<file path="src/rtl/prco_uart_loader_if.sv">
// Instruction-memory write bus and loader status seen by prco_core.
// The loader drives everything (master); the core/memory side observes (slave).
interface prco_uart_loader_if #(
    parameter int ADDR_W = 8
);
    logic              mem_we;
    logic [ADDR_W-1:0] mem_addr;
    logic [15:0]       mem_wdata;
    logic              core_rst;
    logic              busy;
    logic              err;
    logic [ADDR_W:0]   word_count;

    modport master (
        output mem_we,
        output mem_addr,
        output mem_wdata,
        output core_rst,
        output busy,
        output err,
        output word_count
    );

    modport slave (
        input mem_we,
        input mem_addr,
        input mem_wdata,
        input core_rst,
        input busy,
        input err,
        input word_count
    );
endinterface

</file>
<file path="src/rtl/prco_uart_loader.sv">
// UART boot loader for prco_core.
// Receives a frame (0xA5, N, N big-endian 16-bit words, XOR checksum) over an
// 8N1 serial line, writes each word into instruction memory and releases the
// core from reset only after a complete image with a matching checksum.
module prco_uart_loader #(
    parameter int CLK_HZ = 50000000,
    parameter int BAUD   = 115200,
    parameter int ADDR_W = 8
) (
    input  logic                clk50,
    input  logic                rst,
    input  logic                uart_rx,
    prco_uart_loader_if.master  bus
);

    localparam int CLKS_PER_BIT = CLK_HZ / BAUD;
    localparam int CNT_W        = $clog2(CLKS_PER_BIT) + 1;
    localparam int MAX_WORDS    = 2 ** ADDR_W;
    localparam int SYNC_LEN     = 3;

    localparam logic [CNT_W-1:0] BIT_LAST  = CNT_W'(CLKS_PER_BIT - 1);
    localparam logic [CNT_W-1:0] HALF_LAST = CNT_W'(CLKS_PER_BIT / 2 - 1);
    localparam logic [7:0]       HDR       = 8'hA5;

    typedef enum logic [1:0] {
        RX_IDLE,
        RX_START,
        RX_DATA,
        RX_STOP
    } rx_state_t;

    typedef enum logic [2:0] {
        S_IDLE,
        S_LEN,
        S_HI,
        S_LO,
        S_CSUM,
        S_DONE,
        S_ERR
    } ld_state_t;

    // ------------------------------------------------------------------
    // Input synchroniser. Stages 0/1 are the two-flop synchroniser; stage 2
    // only remembers the previous synced value for falling-edge detection.
    // ------------------------------------------------------------------
    logic [SYNC_LEN-1:0] sync_reg;
    logic [SYNC_LEN-1:0] sync_next;

    genvar gi;
    generate
        for (gi = 0; gi < SYNC_LEN; gi++) begin : g_sync
            if (gi == 0) begin : g_first
                assign sync_next[gi] = uart_rx;
            end else begin : g_chain
                assign sync_next[gi] = sync_reg[gi-1];
            end
        end
    endgenerate

    // Shift the line through the synchroniser; idle-high after reset.
    always_ff @(posedge clk50) begin
        if (rst) begin
            sync_reg <= '1;
        end else begin
            sync_reg <= sync_next;
        end
    end

    logic rx_s;
    logic rx_fall;
    assign rx_s    = sync_reg[1];
    assign rx_fall = sync_reg[2] & ~sync_reg[1];

    // ------------------------------------------------------------------
    // Receiver
    // ------------------------------------------------------------------
    rx_state_t        rx_state_reg;
    logic [CNT_W-1:0] cnt_reg;
    logic [2:0]       bit_idx_reg;
    logic [7:0]       shift_reg;

    // Byte strobes are taken in the stop-bit sample cycle itself, so the
    // loader can register its response on that same edge.
    logic       stop_sample;
    logic       byte_valid;
    logic       frame_err;
    logic [7:0] rx_byte;
    assign stop_sample = (rx_state_reg == RX_STOP) && (cnt_reg == BIT_LAST);
    assign byte_valid  = stop_sample & rx_s;
    assign frame_err   = stop_sample & ~rx_s;
    assign rx_byte     = shift_reg;

    // Receiver FSM: start-bit qualification, 8 LSB-first data samples, stop sample.
    always_ff @(posedge clk50) begin
        if (rst) begin
            rx_state_reg <= RX_IDLE;
            cnt_reg      <= '0;
            bit_idx_reg  <= '0;
            shift_reg    <= '0;
        end else begin
            case (rx_state_reg)
                RX_IDLE: begin
                    cnt_reg <= '0;
                    if (rx_fall) begin
                        rx_state_reg <= RX_START;
                    end
                end
                RX_START: begin
                    if (cnt_reg == HALF_LAST) begin
                        cnt_reg     <= '0;
                        bit_idx_reg <= '0;
                        // A start bit that is high again mid-bit was a glitch.
                        rx_state_reg <= rx_s ? RX_IDLE : RX_DATA;
                    end else begin
                        cnt_reg <= cnt_reg + 1'b1;
                    end
                end
                RX_DATA: begin
                    if (cnt_reg == BIT_LAST) begin
                        cnt_reg   <= '0;
                        shift_reg <= {rx_s, shift_reg[7:1]};
                        if (bit_idx_reg == 3'd7) begin
                            rx_state_reg <= RX_STOP;
                        end else begin
                            bit_idx_reg <= bit_idx_reg + 1'b1;
                        end
                    end else begin
                        cnt_reg <= cnt_reg + 1'b1;
                    end
                end
                RX_STOP: begin
                    if (cnt_reg == BIT_LAST) begin
                        cnt_reg      <= '0;
                        rx_state_reg <= RX_IDLE;
                    end else begin
                        cnt_reg <= cnt_reg + 1'b1;
                    end
                end
                default: rx_state_reg <= RX_IDLE;
            endcase
        end
    end

    // ------------------------------------------------------------------
    // Loader
    // ------------------------------------------------------------------
    ld_state_t         state_reg;
    logic [7:0]        len_reg;
    logic [7:0]        hi_reg;
    logic [7:0]        csum_reg;
    logic              mem_we_reg;
    logic [ADDR_W-1:0] mem_addr_reg;
    logic [15:0]       mem_wdata_reg;
    logic              core_rst_reg;
    logic              busy_reg;
    logic              err_reg;
    logic [ADDR_W:0]   word_count_reg;

    // Loader FSM: steps only on a received byte or a framing error.
    always_ff @(posedge clk50) begin
        if (rst) begin
            state_reg      <= S_IDLE;
            len_reg        <= '0;
            hi_reg         <= '0;
            csum_reg       <= '0;
            mem_we_reg     <= 1'b0;
            mem_addr_reg   <= '0;
            mem_wdata_reg  <= '0;
            core_rst_reg   <= 1'b1;
            busy_reg       <= 1'b0;
            err_reg        <= 1'b0;
            word_count_reg <= '0;
        end else begin
            mem_we_reg <= 1'b0;
            if (frame_err) begin
                // A broken byte outside a frame is just line noise.
                if (state_reg != S_IDLE && state_reg != S_DONE) begin
                    state_reg    <= S_ERR;
                    err_reg      <= 1'b1;
                    busy_reg     <= 1'b0;
                    core_rst_reg <= 1'b1;
                end
            end else if (byte_valid) begin
                case (state_reg)
                    S_IDLE, S_DONE, S_ERR: begin
                        if (rx_byte == HDR) begin
                            state_reg      <= S_LEN;
                            busy_reg       <= 1'b1;
                            err_reg        <= 1'b0;
                            word_count_reg <= '0;
                            csum_reg       <= '0;
                            core_rst_reg   <= 1'b1;
                        end
                    end
                    S_LEN: begin
                        len_reg <= rx_byte;
                        if (rx_byte == 8'd0) begin
                            state_reg <= S_CSUM;
                        end else if (int'(rx_byte) > MAX_WORDS) begin
                            state_reg    <= S_ERR;
                            err_reg      <= 1'b1;
                            busy_reg     <= 1'b0;
                            core_rst_reg <= 1'b1;
                        end else begin
                            state_reg <= S_HI;
                        end
                    end
                    S_HI: begin
                        hi_reg    <= rx_byte;
                        csum_reg  <= csum_reg ^ rx_byte;
                        state_reg <= S_LO;
                    end
                    S_LO: begin
                        csum_reg       <= csum_reg ^ rx_byte;
                        mem_we_reg     <= 1'b1;
                        mem_addr_reg   <= word_count_reg[ADDR_W-1:0];
                        mem_wdata_reg  <= {hi_reg, rx_byte};
                        word_count_reg <= word_count_reg + 1'b1;
                        if (int'(word_count_reg) + 1 == int'(len_reg)) begin
                            state_reg <= S_CSUM;
                        end else begin
                            state_reg <= S_HI;
                        end
                    end
                    S_CSUM: begin
                        busy_reg <= 1'b0;
                        if (rx_byte == csum_reg) begin
                            state_reg    <= S_DONE;
                            core_rst_reg <= 1'b0;
                        end else begin
                            state_reg    <= S_ERR;
                            err_reg      <= 1'b1;
                            core_rst_reg <= 1'b1;
                        end
                    end
                    default: state_reg <= S_IDLE;
                endcase
            end
        end
    end

    assign bus.mem_we     = mem_we_reg;
    assign bus.mem_addr   = mem_addr_reg;
    assign bus.mem_wdata  = mem_wdata_reg;
    assign bus.core_rst   = core_rst_reg;
    assign bus.busy       = busy_reg;
    assign bus.err        = err_reg;
    assign bus.word_count = word_count_reg;

endmodule
</file>
<file path="src/flat_wrapper.sv">
// flat-port wrapper written by rule: the top's interface ports become plain ports
module prco_uart_loader_flat 
#(
    parameter int CLK_HZ = 50000000,
    parameter int BAUD   = 115200,
    parameter int ADDR_W = 8
)
  (clk50, rst, uart_rx, bus_mem_we, bus_mem_addr, bus_mem_wdata, bus_core_rst, bus_busy, bus_err, bus_word_count);
  prco_uart_loader_if #(.ADDR_W(ADDR_W)) bus_i ();
  input  logic clk50;
  input  logic rst;
  input  logic uart_rx;
  output wire logic [$bits(bus_i.mem_we)-1:0] bus_mem_we;
  output wire logic [$bits(bus_i.mem_addr)-1:0] bus_mem_addr;
  output wire logic [$bits(bus_i.mem_wdata)-1:0] bus_mem_wdata;
  output wire logic [$bits(bus_i.core_rst)-1:0] bus_core_rst;
  output wire logic [$bits(bus_i.busy)-1:0] bus_busy;
  output wire logic [$bits(bus_i.err)-1:0] bus_err;
  output wire logic [$bits(bus_i.word_count)-1:0] bus_word_count;
  assign bus_mem_we = bus_i.mem_we;
  assign bus_mem_addr = bus_i.mem_addr;
  assign bus_mem_wdata = bus_i.mem_wdata;
  assign bus_core_rst = bus_i.core_rst;
  assign bus_busy = bus_i.busy;
  assign bus_err = bus_i.err;
  assign bus_word_count = bus_i.word_count;
  prco_uart_loader #(.CLK_HZ(CLK_HZ), .BAUD(BAUD), .ADDR_W(ADDR_W)) u_core (.clk50(clk50), .rst(rst), .uart_rx(uart_rx), .bus(bus_i));
endmodule
</file>
<file path="config.mk">
export PLATFORM = ihp-sg13g2
export DESIGN_NAME = prco_uart_loader_flat
export DESIGN_NICKNAME = d
export VERILOG_FILES = /design/src/rtl/prco_uart_loader_if.sv /design/src/rtl/prco_uart_loader.sv /design/src/flat_wrapper.sv
export SDC_FILE = /design/constraint.sdc
export NUM_CORES = 1
export LEC_CHECK = 0
export BUFFER_PORTS_ARGS = -buffer_cell sg13g2_buf_2
export CORE_ASPECT_RATIO = 1.5
export CORE_MARGIN = 17
export CORE_UTILIZATION = 30
export DETAILED_ROUTE_END_ITERATION = 7
export SLEW_MARGIN = 25
export SYNTH_ARGS = -nofsm -noshare
export SYNTH_HDL_FRONTEND = slang
export SYNTH_SLANG_ARGS = --single-unit
</file>
<file path="constraint.sdc">
create_clock -name clk50 -period 1.3 [get_ports clk50]
set_input_delay 0.13 -clock clk50 [delete_from_list [all_inputs] [get_ports clk50]]
set_output_delay 0.13 -clock clk50 [all_outputs]
set_load 0.01 [all_outputs]
</file>
==> impl_metrics.yaml, run 1 <==
synthesis:
  synth.most_common_cell: "nand2_1"
  synth.avg_cell_area_um2: 15.45
  synth_ff_type: "dfrbpq_1"
  synth_largest_area_cell: "dfrbpq_1"
  syn_area_um2: 8778
  yosys_warnings: 1
  synth.distinct_cells: 31
  netlist_instances: 568
  synth_seq_cells: 90
  synth_area_leaders: "dfrbpq_1 50%, nand2_1 9.7%, a21oi_1 7.6%"
  yosysTopAreaCellShare_pct: 50.23
  netlist_top_cells_count: "117 x nand2_1, 90 x dfrbpq_1, 74 x a21oi_1, 32 x o21ai_1, 30 x nor2_1"
  ys_seq_area_share_pct: 50.23
pwr:
  intPower_mw: 5.692
  power_mw: 6.685
  seqPwrFrac_pct: 56.0
  power_density_nw_per_um2: 543.5
  ir_drop_uv: 18620
  switchingPower_mw: 0.9919
  p_leak_nw: 1078
  p_clk_share_pct: 42.7
  netSwitchingFraction_pct: 14.84
  p_comb_share_pct: 1.3
timing:
  finClkSkew_ns: 0.02657
  setup_tns_ns: -1.920
  drv_fanout: 1
  slew_viol_final: 0
  worst_slew_pin_slew_ns: 0.2394
  rsz0062_at_grt: "true"
  hold_violations: 0
  setup_viol: 53
  setup_slack_ns: -0.07245
  maxSlewHeadroom_pct: 90.45
  max_freq_mhz: 728.6
  fin_crit_ns: 1.372
  finalCritPeriodShare_pct: 105.6
clocking:
  clockBufferDepth: 2
  cts_tree: "built"
  htreeDepth: 4
  cts_buffers: 17
  cts_num_sinks: 90
  path_clk_slew_ns: 0.03
  cts-root-buf: "buf_8"
  clock_latency_ns: 0.31
route:
  wl_metal2_mm: 10.69
  top_layer_used: "Metal4"
  wirelength_mm: 18.61
  vias: 4503
  drc_errors: 0
  route.metal3.wl_mm: 6.636
  drtIter0Drc: 262
  detail-route-antenna-nets: 0
  viasPerCell: 5.498
  wire_per_inst_um: 22.73
  dr.pass1.iters: 4
  wl_metal4_mm: 1.288
floorplan:
  design.core.area_um2: 28410
  io_pins: 40
  num_rows: 54
  die-height_um: 243.5
  tap_cells: 0
  die_w_um: 173.7
  die_area_um2: 42290
  start_util_pct: 30.89
setup_path:
  crit_family: "simple AND/OR/NAND/NOR gates"
  critPathMaxFanout: 7
  path_cells: "nand3b_1, buf_1, or4_1, buf_8, or4_1, buf_8, buf_8, a21oi_2, o21ai_1, a21oi_1"
  r2r_slack_ns: -0.07
  required_ns: 1.48
  crit_arrival_ns: 1.55
  slowest_stage: "dfrbpq_1"
  worstSetupStartpointType: "flop"
  cp-end-kind: "flop"
  cpPeakStageDelay_ns: 0.19
  crit_top_cell: "buf_8"
  crit_type: "reg -> reg"
  crit_buf_inv: 4
min_path:
  hp-class: "in -> reg"
finish:
  area_growth_pct: 40.12
  nets: 809
  drive_gt1_share_pct: 26.13
  final_util_pct: 43.29
  fillers: 1741
  multi_input_area_um2: 4356
  n_antenna_cell: 0
  largest_reg_flops: 16
  finalNonFillerCells: 819
  seqCellArea_um2: 4420
  final_area_um2: 12300
placement:
  io_buffers: 39
  post_dp_cell_area_um2: 10380
  gp_congestion: 0.4645
  placed_cells: 757
  hpwl_mm: 13.64
global_routing:
  antenna_found_initial: 0
  grt_pass1_wl_mm: 28.60
  overflow: 0
  grt_pass1_vias: 4329
  grt_start_max_net_pins: 17
  grt_use_total_pct: 5.980
outcome:
  violations: "fanout limit, setup timing"
  status: "finished, violations left"
run:
  maxCapViolCount: 0
logic make-up (layout without fill, tap and decap cells):
logic type | count (synthesis) | count (layout) | share of synthesized area, %
AOI/OAI and AO/OA | 117 | 117 | 12.48
xor gates and xnor gates | 23 | 23 | 3.803
buffers and inverters | 58 | 220 | 5.292
DFF | 90 | 90 | 50.23
muxes | 6 | 6 | 1.240
other | 1 | 90 | 0.08268
and+or+nand+nor | 273 | 273 | 26.87
per-stage QoR:
step / hold WS [ns] / setup slack (ns)
floorplan: 0.2352 / -0.07673
global placement: 0.2685 / -0.08222
detailed placement: 0.2689 / -0.1416
CTS: 0.02537 / -0.07592
global route: 0.07882 / -0.1883
finish: 0.03095 / -0.07245
path summary, 6_finish.rpt:
path                                            to  cells past startpoint                           from
min reg2reg          u_core.sync_reg[1]$_SDFF_PP1_                      1  u_core.sync_reg[0]$_SDFF_PP1_
min             u_core.bit_idx_reg[2]$_SDFFE_PP0P_                      2                            rst
max reg2reg  u_core.bus.word_count[4]$_SDFFE_PP0P_                     10   u_core.cnt_reg[4]$_SDFF_PP0_
max          u_core.bus.word_count[4]$_SDFFE_PP0P_                     10   u_core.cnt_reg[4]$_SDFF_PP0_
layout make-up:
class | count | share of cell area [%]
clock buffer | 26 | 6.623
clock inverter | 6 | 0.2655
multi-input combinational | 419 | 35.42
timing repair buffer | 178 | 16.01
tie | 90 | 5.311
sequential | 90 | 35.93
inverter | 10 | 0.4425
worst register-to-register path: stages (launching register included):
cell and delay [ns]:
dfrbpq_1 0.19, nand3b_1 0.12, buf_1 0.10, or4_1 0.17, buf_8 0.10, or4_1 0.19
buf_8 0.11, buf_8 0.08, a21oi_2 0.06, o21ai_1 0.07, a21oi_1 0.08
placed cells by master (no fill, tap or decap), drive strengths merged:
cell type / n
buf: 203
nand2: 117
tiehi: 90
dfrbpq: 90
a21oi: 74
o21ai: 32
nor2: 30
nand2b: 22
nor2b: 19
inv: 16
nand3: 15
and2: 14
xnor2: 14
nor3: 12
nand4: 9
xor2: 9
or2: 9
nor4: 8
or4: 6
mux2: 6
a22oi: 6
or3: 5
nand3b: 5
a221oi: 3
a21o: 2
and3: 1
and4: 1
dlygate4sd3: 1
per-layer routing:
metal / GRT usage [%] / vias to the layer above
Metal4: 0.03265 / 0
Metal3: 7.618 / 150
Metal5: 0 / -
Metal2: 17.63 / 1973
Metal1: - / 2380
repair_timing:
item | in CTS | in global routing
hold buffers | 1 | 0
gates resized for setup | 62 | 83
endpoints found under the setup margin | 75 | 77
pin swaps | 33 | 49
setup buffers | 12 | 19
endpoints found under the hold margin | 1 | 0
power groups by stage:
stage / Sequential (mW) / Clock [mW] / Combinational, mW
global placement: 3.78 / 0 / 0.0763
finish: 3.74 / 2.85 / 0.0883
global route: 3.74 / 3.03 / 0.102
detailed placement: 3.78 / 0 / 0.0768
CTS: 3.74 / 2.90 / 0.0804
floorplan: 3.78 / 0 / 0.0583
Power figures use the tool's default switching activity.
==> run 2: changes to the inputs <==
- CORE_ASPECT_RATIO: 1.5 -> 1.25
- clock period: 1.3 -> 1.36 ns (I/O delays scaled with it)
==> run 2 against run 1 <==
Effect of this change: the run still ends with fanout limit, setup timing unresolved; die area fell by 0.40%; routed wire length fell by 8.9%; combinational power fell by 8.8%; critical endpoint unchanged; largest cell class unchanged; largest power group unchanged.
==> impl_metrics.yaml, run 2 (same netlist as run 1, synthesis figures left out) <==
outcome:
  status: "finished, violations left"
  violations: "fanout limit, setup timing"
pwr:
  power_density_nw_per_um2: 540.0
  p_leak_nw: 1136
  ir_drop_uv: 14520
finish:
  largest_reg_flops: 16
  fillers: 1811
  drive_gt1_share_pct: 19.52
  nets: 783
  most-common-layout-cells: "97 x nand2_1, 90 x dfrbpq_1, 90 x tiehi"
  final_common_cell: "nand2_1"
  final_util_pct: 40.17
  area_growth_pct: 32.02
  n_antenna_cell: 0
  final_area_um2: 11590
route:
  vias: 4258
  wire_per_inst_um: 21.63
  detail-route-antenna-nets: 0
  wirelength_mm: 16.96
  drc_errors: 0
  dr.pass1.iters: 4
  drtIter0Drc: 221
  viasPerCell: 5.431
timing:
  fin_crit_ns: 1.386
  hold_slack_ns: 0.04155
  setup_viol: 7
  worst_slew_pin_slew_ns: 0.2471
  slew_viol_final: 0
  drv_fanout: 1
  setup_slack_ns: -0.02599
  finClkSkew_ns: 0.007377
  hold_violations: 0
  rsz0062_at_grt: "true"
  max_freq_mhz: 721.5
  setup_tns_ns: -0.05190
  maxSlewHeadroom_pct: 90.15
  finalCritPeriodShare_pct: 101.9
clocking:
  cts_tree: "built"
  path_clk_slew_ns: 0.03
  cts_buffers: 17
  cts-root-buf: "buf_8"
  clockBufferDepth: 2
  cts_num_sinks: 90
  htreeDepth: 4
  clock_latency_ns: 0.30
floorplan:
  num_rows: 50
  design.core.area_um2: 28850
  die_area_um2: 42120
  io_pins: 40
  tap_cells: 0
  die_w_um: 187.0
  start_util_pct: 30.43
  die-height_um: 225.2
setup_path:
  critPathMaxFanout: 8
  worstSetupStartpointType: "flop"
  cp-end-kind: "flop"
  crit_type: "reg -> reg"
  required_ns: 1.53
  crit_arrival_ns: 1.56
global_routing:
  grt_start_max_net_pins: 17
  metal2_usage_pct: 13.18
  grt_pass1_wl_mm: 25.96
  grt_pass1_vias: 4172
  grt.metal3_usage_pct: 7.998
  overflow: 0
  grt_use_metal4_pct: 0.6280
  top_usage_layer: "Metal2"
  grt_use_total_pct: 5.321
  antenna_found_initial: 0
run:
  maxCapViolCount: 0
placement:
  post_dp_cell_area_um2: 10200
  gp_congestion: 0.4593
  hpwl_mm: 12.72
  io_buffers: 39
min_path:
  hp-class: "in -> reg"
-- run 2: changes by cell type in the layout (fill, tap and decap cells not counted), sizes merged --
cell,change
buf,-35
-- run 2: metal layers --
layer / vias to the layer above / wire [um]
Metal1: 2320 / -
Metal2: 1870 / 9608
Metal3: 66 / 6809
Metal4: 2 / 535
Metal5: - / 2
-- run 2: metrics by stage --
stage | power [mW] | setup WS (ns) | cells
finish | 6.258 | -0.02599 | 784
global route | 6.426 | -0.1245 | 784
CTS | 6.297 | -0.01363 | 765
detailed placement | 3.685 | -0.03115 | 738
global placement | 3.685 | 0.009628 | 738
floorplan | 3.666 | -0.01882 | 657
-- run 2: critical path: stages (launching register included) --
cell,delay [ns]
dfrbpq_1,0.18
or3_1,0.16
or4_1,0.27
or4_1,0.24
buf_8,0.10
buf_1,0.08
a21oi_1,0.09
o21ai_1,0.07
a21oi_1,0.07
-- run 2: where the power goes --
part	internal (mW)	switching [mW]	total, mW
registers	3.58	0.00295	3.58
logic	0.0149	0.0655	0.0805
clock network	1.77	0.825	2.60
-- run 2: layout make-up --
cell class	instances	area, um2	share of cell area (%)
Inverter	10	54.43	0.4697
Tie cell	90	653.2	5.636
Multi-Input combinational cell	419	4155	35.85
Sequential cell	90	4409	38.05
Clock inverter	6	32.66	0.2818
Timing Repair Buffer	152	1535	13.25
Clock buffer	17	749.3	6.466
-- run 2: worst paths after layout --
kind / from / end / slack (ns) / cells after the start
setup / recovery: u_core.cnt_reg[2]$_SDFF_PP0_ / u_core.bus.word_count[4]$_SDFFE_PP0P_ / -0.03 / 8
hold / removal: rst / u_core.rx_byte[0]$_SDFFE_PP0P_ / 0.04 / 2
setup reg to reg: u_core.cnt_reg[2]$_SDFF_PP0_ / u_core.bus.word_count[4]$_SDFFE_PP0P_ / -0.03 / 8
hold reg to reg: u_core.bus.mem_wdata[14]$_SDFFE_PP0P_ / u_core.bus.mem_wdata[14]$_SDFFE_PP0P_ / 0.29 / 2
-- run 2: timing repair --
item,4_1_cts,5_1_grt
hold endpoints to repair,0,1
setup buffers,4,18
setup endpoints to repair,13,67
pin swaps,4,46
hold buffers,0,1
resized for setup,1,78
==> run 3: changes to the inputs <==
- CORE_UTILIZATION: 30 -> 55
- PLACE_DENSITY: not set -> 0.76
- SLEW_MARGIN: 25 -> 30
==> run 3 against run 2 <==
Effect of this change: the flow still finishes with violations (fanout limit, setup timing); first-iteration DRC count increased by 28%; utilization grew 32 points; critical path depth grew 1; largest cell class unchanged; highest routed layer is now Metal4.
==> impl_metrics.yaml, run 3 (same netlist as run 1, synthesis figures left out) <==
setup_path:
  worstSetupStartpointType: "flop"
  crit_type: "reg -> reg"
  required_ns: 1.59
  crit_arrival_ns: 1.66
  cp-end-kind: "flop"
  rr_startpoint: "u_core.cnt_reg[1]$_SDFF_PP0_"
  critPathMaxFanout: 6
  startpoint: "u_core.cnt_reg[1]$_SDFF_PP0_"
finish:
  final_common_cell: "nand2_1"
  n_antenna_cell: 0
  most-common-layout-cells: "98 x nand2_1, 90 x tiehi, 89 x dfrbpq_1"
  largest_reg_flops: 16
  area_growth_pct: 25.92
  drive_gt1_share_pct: 17.53
  finalNonFillerCells: 776
  nets: 775
pwr:
  switchingPower_mw: 0.7288
  p_leak_nw: 321.3
  power_density_nw_per_um2: 471.7
  intPower_mw: 4.485
  netSwitchingFraction_pct: 13.98
  p_clk_share_pct: 29.9
  p_comb_share_pct: 1.6
  seqPwrFrac_pct: 68.5
  ir_drop_uv: 8337
route:
  wl_metal2_mm: 9.563
  drc_errors: 0
  wl_metal4_um: 941
  route.metal3.wl_mm: 6.228
  dr.pass1.iters: 4
  drtIter0Drc: 283
  detail-route-antenna-nets: 0
  vias: 4474
  wirelength_mm: 16.73
  wire_per_inst_um: 21.56
  viasPerCell: 5.765
floorplan:
  die_area_um2: 25760
  design.core.area_um2: 15280
  num_rows: 36
  die_w_um: 147.0
  io_pins: 40
  tap_cells: 0
  die-height_um: 175.2
  start_util_pct: 57.43
timing:
  finClkSkew_ns: 0.003577
  setup_slack_ns: -0.06861
  worst_slew_pin_slew_ns: 0.2202
  rsz0062_at_grt: "true"
  setup_tns_ns: -0.5557
  hold_slack_ns: 0.07608
  max_freq_mhz: 700.0
  fin_crit_ns: 1.429
  drv_fanout: 1
  setup_viol: 34
  finalCritPeriodShare_pct: 105.0
  maxSlewHeadroom_pct: 91.22
  hold_violations: 0
  slew_viol_final: 0
run:
  maxCapViolCount: 0
outcome:
  status: "finished, violations left"
  violations: "fanout limit, setup timing"
min_path:
  hp-class: "in -> reg"
  hold_start: "rst"
placement:
  io_buffers: 39
  gp_congestion: 0.4636
  placed_cells: 736
  hpwl_mm: 12.38
clocking:
  cts_tree: "built"
  cts_num_sinks: 90
  htreeDepth: 4
  path_clk_slew_ns: 0.03
  clockBufferDepth: 2
  clock_latency_ns: 0.34
  cts_buffers: 17
  cts-root-buf: "buf_4"
global_routing:
  grt_pass1_wl_mm: 26.00
  overflow: 0
  grt_start_max_net_pins: 17
  grt_use_total_pct: 8.713
  grt_pass1_vias: 4290
  antenna_found_initial: 0
[run 3: cell types whose count changed in the layout (fill, tap and decap cells not counted), sizes merged]
cell,delta
buf,-8
[run 3: worst paths after layout]
path / endpoint / slack, ns / depth (start not counted)
setup / recovery: u_core.bit_idx_reg[0]$_SDFFE_PP0P_ / -0.07 / 9
hold / removal: u_core.bit_idx_reg[1]$_SDFFE_PP0P_ / 0.08 / 3
setup reg to reg: u_core.bit_idx_reg[0]$_SDFFE_PP0P_ / -0.07 / 9
hold reg to reg: u_core.bus.mem_addr[1]$_SDFFE_PP0P_ / 0.29 / 2
[run 3: critical path: stages, from the launching register on]
cell and delay [ns]:
dfrbpq_1 0.18, or3_1 0.20, or4_1 0.23, buf_8 0.10, buf_8 0.07, buf_8 0.08
nor2_2 0.08, a22oi_1 0.13, mux2_1 0.17, and2_1 0.08
[run 3: cell type report]
| cell class | instances | area, um2 |
|---|---|---|
| multi-input combinational | 419 | 4117 |
| tie | 90 | 653.2 |
| clock inverter | 6 | 32.66 |
| fill | 719 | 4231 |
| sequential | 90 | 4411 |
| inverter | 10 | 54.43 |
| clock buffer | 17 | 391.9 |
| timing repair buffer | 144 | 1393 |
[run 3: routing by layer]
layer | vias up | track usage (%) | part of all wire (%)
Metal2 | 1993 | 24.45 | 57
Metal4 | 0 | 0.1766 | 5.6
Metal5 | - | 0 | 0
Metal1 | 2305 | - | -
Metal3 | 176 | 11.73 | 37
[run 3: stage by stage]
stage / setup WS, ns / cell area [um2] / util [%] / total power [mW]
5_1_grt: -0.1361 / 11050 / 72.32 / 5.372
6_report: -0.06861 / 11050 / 72.32 / 5.214
3_5_place_dp: -0.01962 / 10130 / 66.25 / 3.683
3_3_place_gp: 0.01982 / 10130 / 66.25 / 3.682
2_1_floorplan: -0.01882 / 9486 / - / 3.666
4_1_cts: -0.005324 / 10620 / 69.49 / 5.236
[run 3: power by group through the flow]
stage | combinational, mW | clock [mW] | sequential (mW)
floorplan | 0.0557 | 0 | 3.61
global placement | 0.0700 | 0 | 3.61
detailed placement | 0.0713 | 0 | 3.61
CTS | 0.0732 | 1.59 | 3.57
global route | 0.0932 | 1.71 | 3.57
finish | 0.0814 | 1.56 | 3.57
[run 3: what timing repair did]
item | 4_1_cts | 5_1_grt
pin swaps | 4 | 48
setup buffers | 2 | 14
endpoints found under the setup margin | 32 | 73
hold endpoints to repair | 1 | 0
resized for setup | 5 | 64
hold buffers | 1 | 0
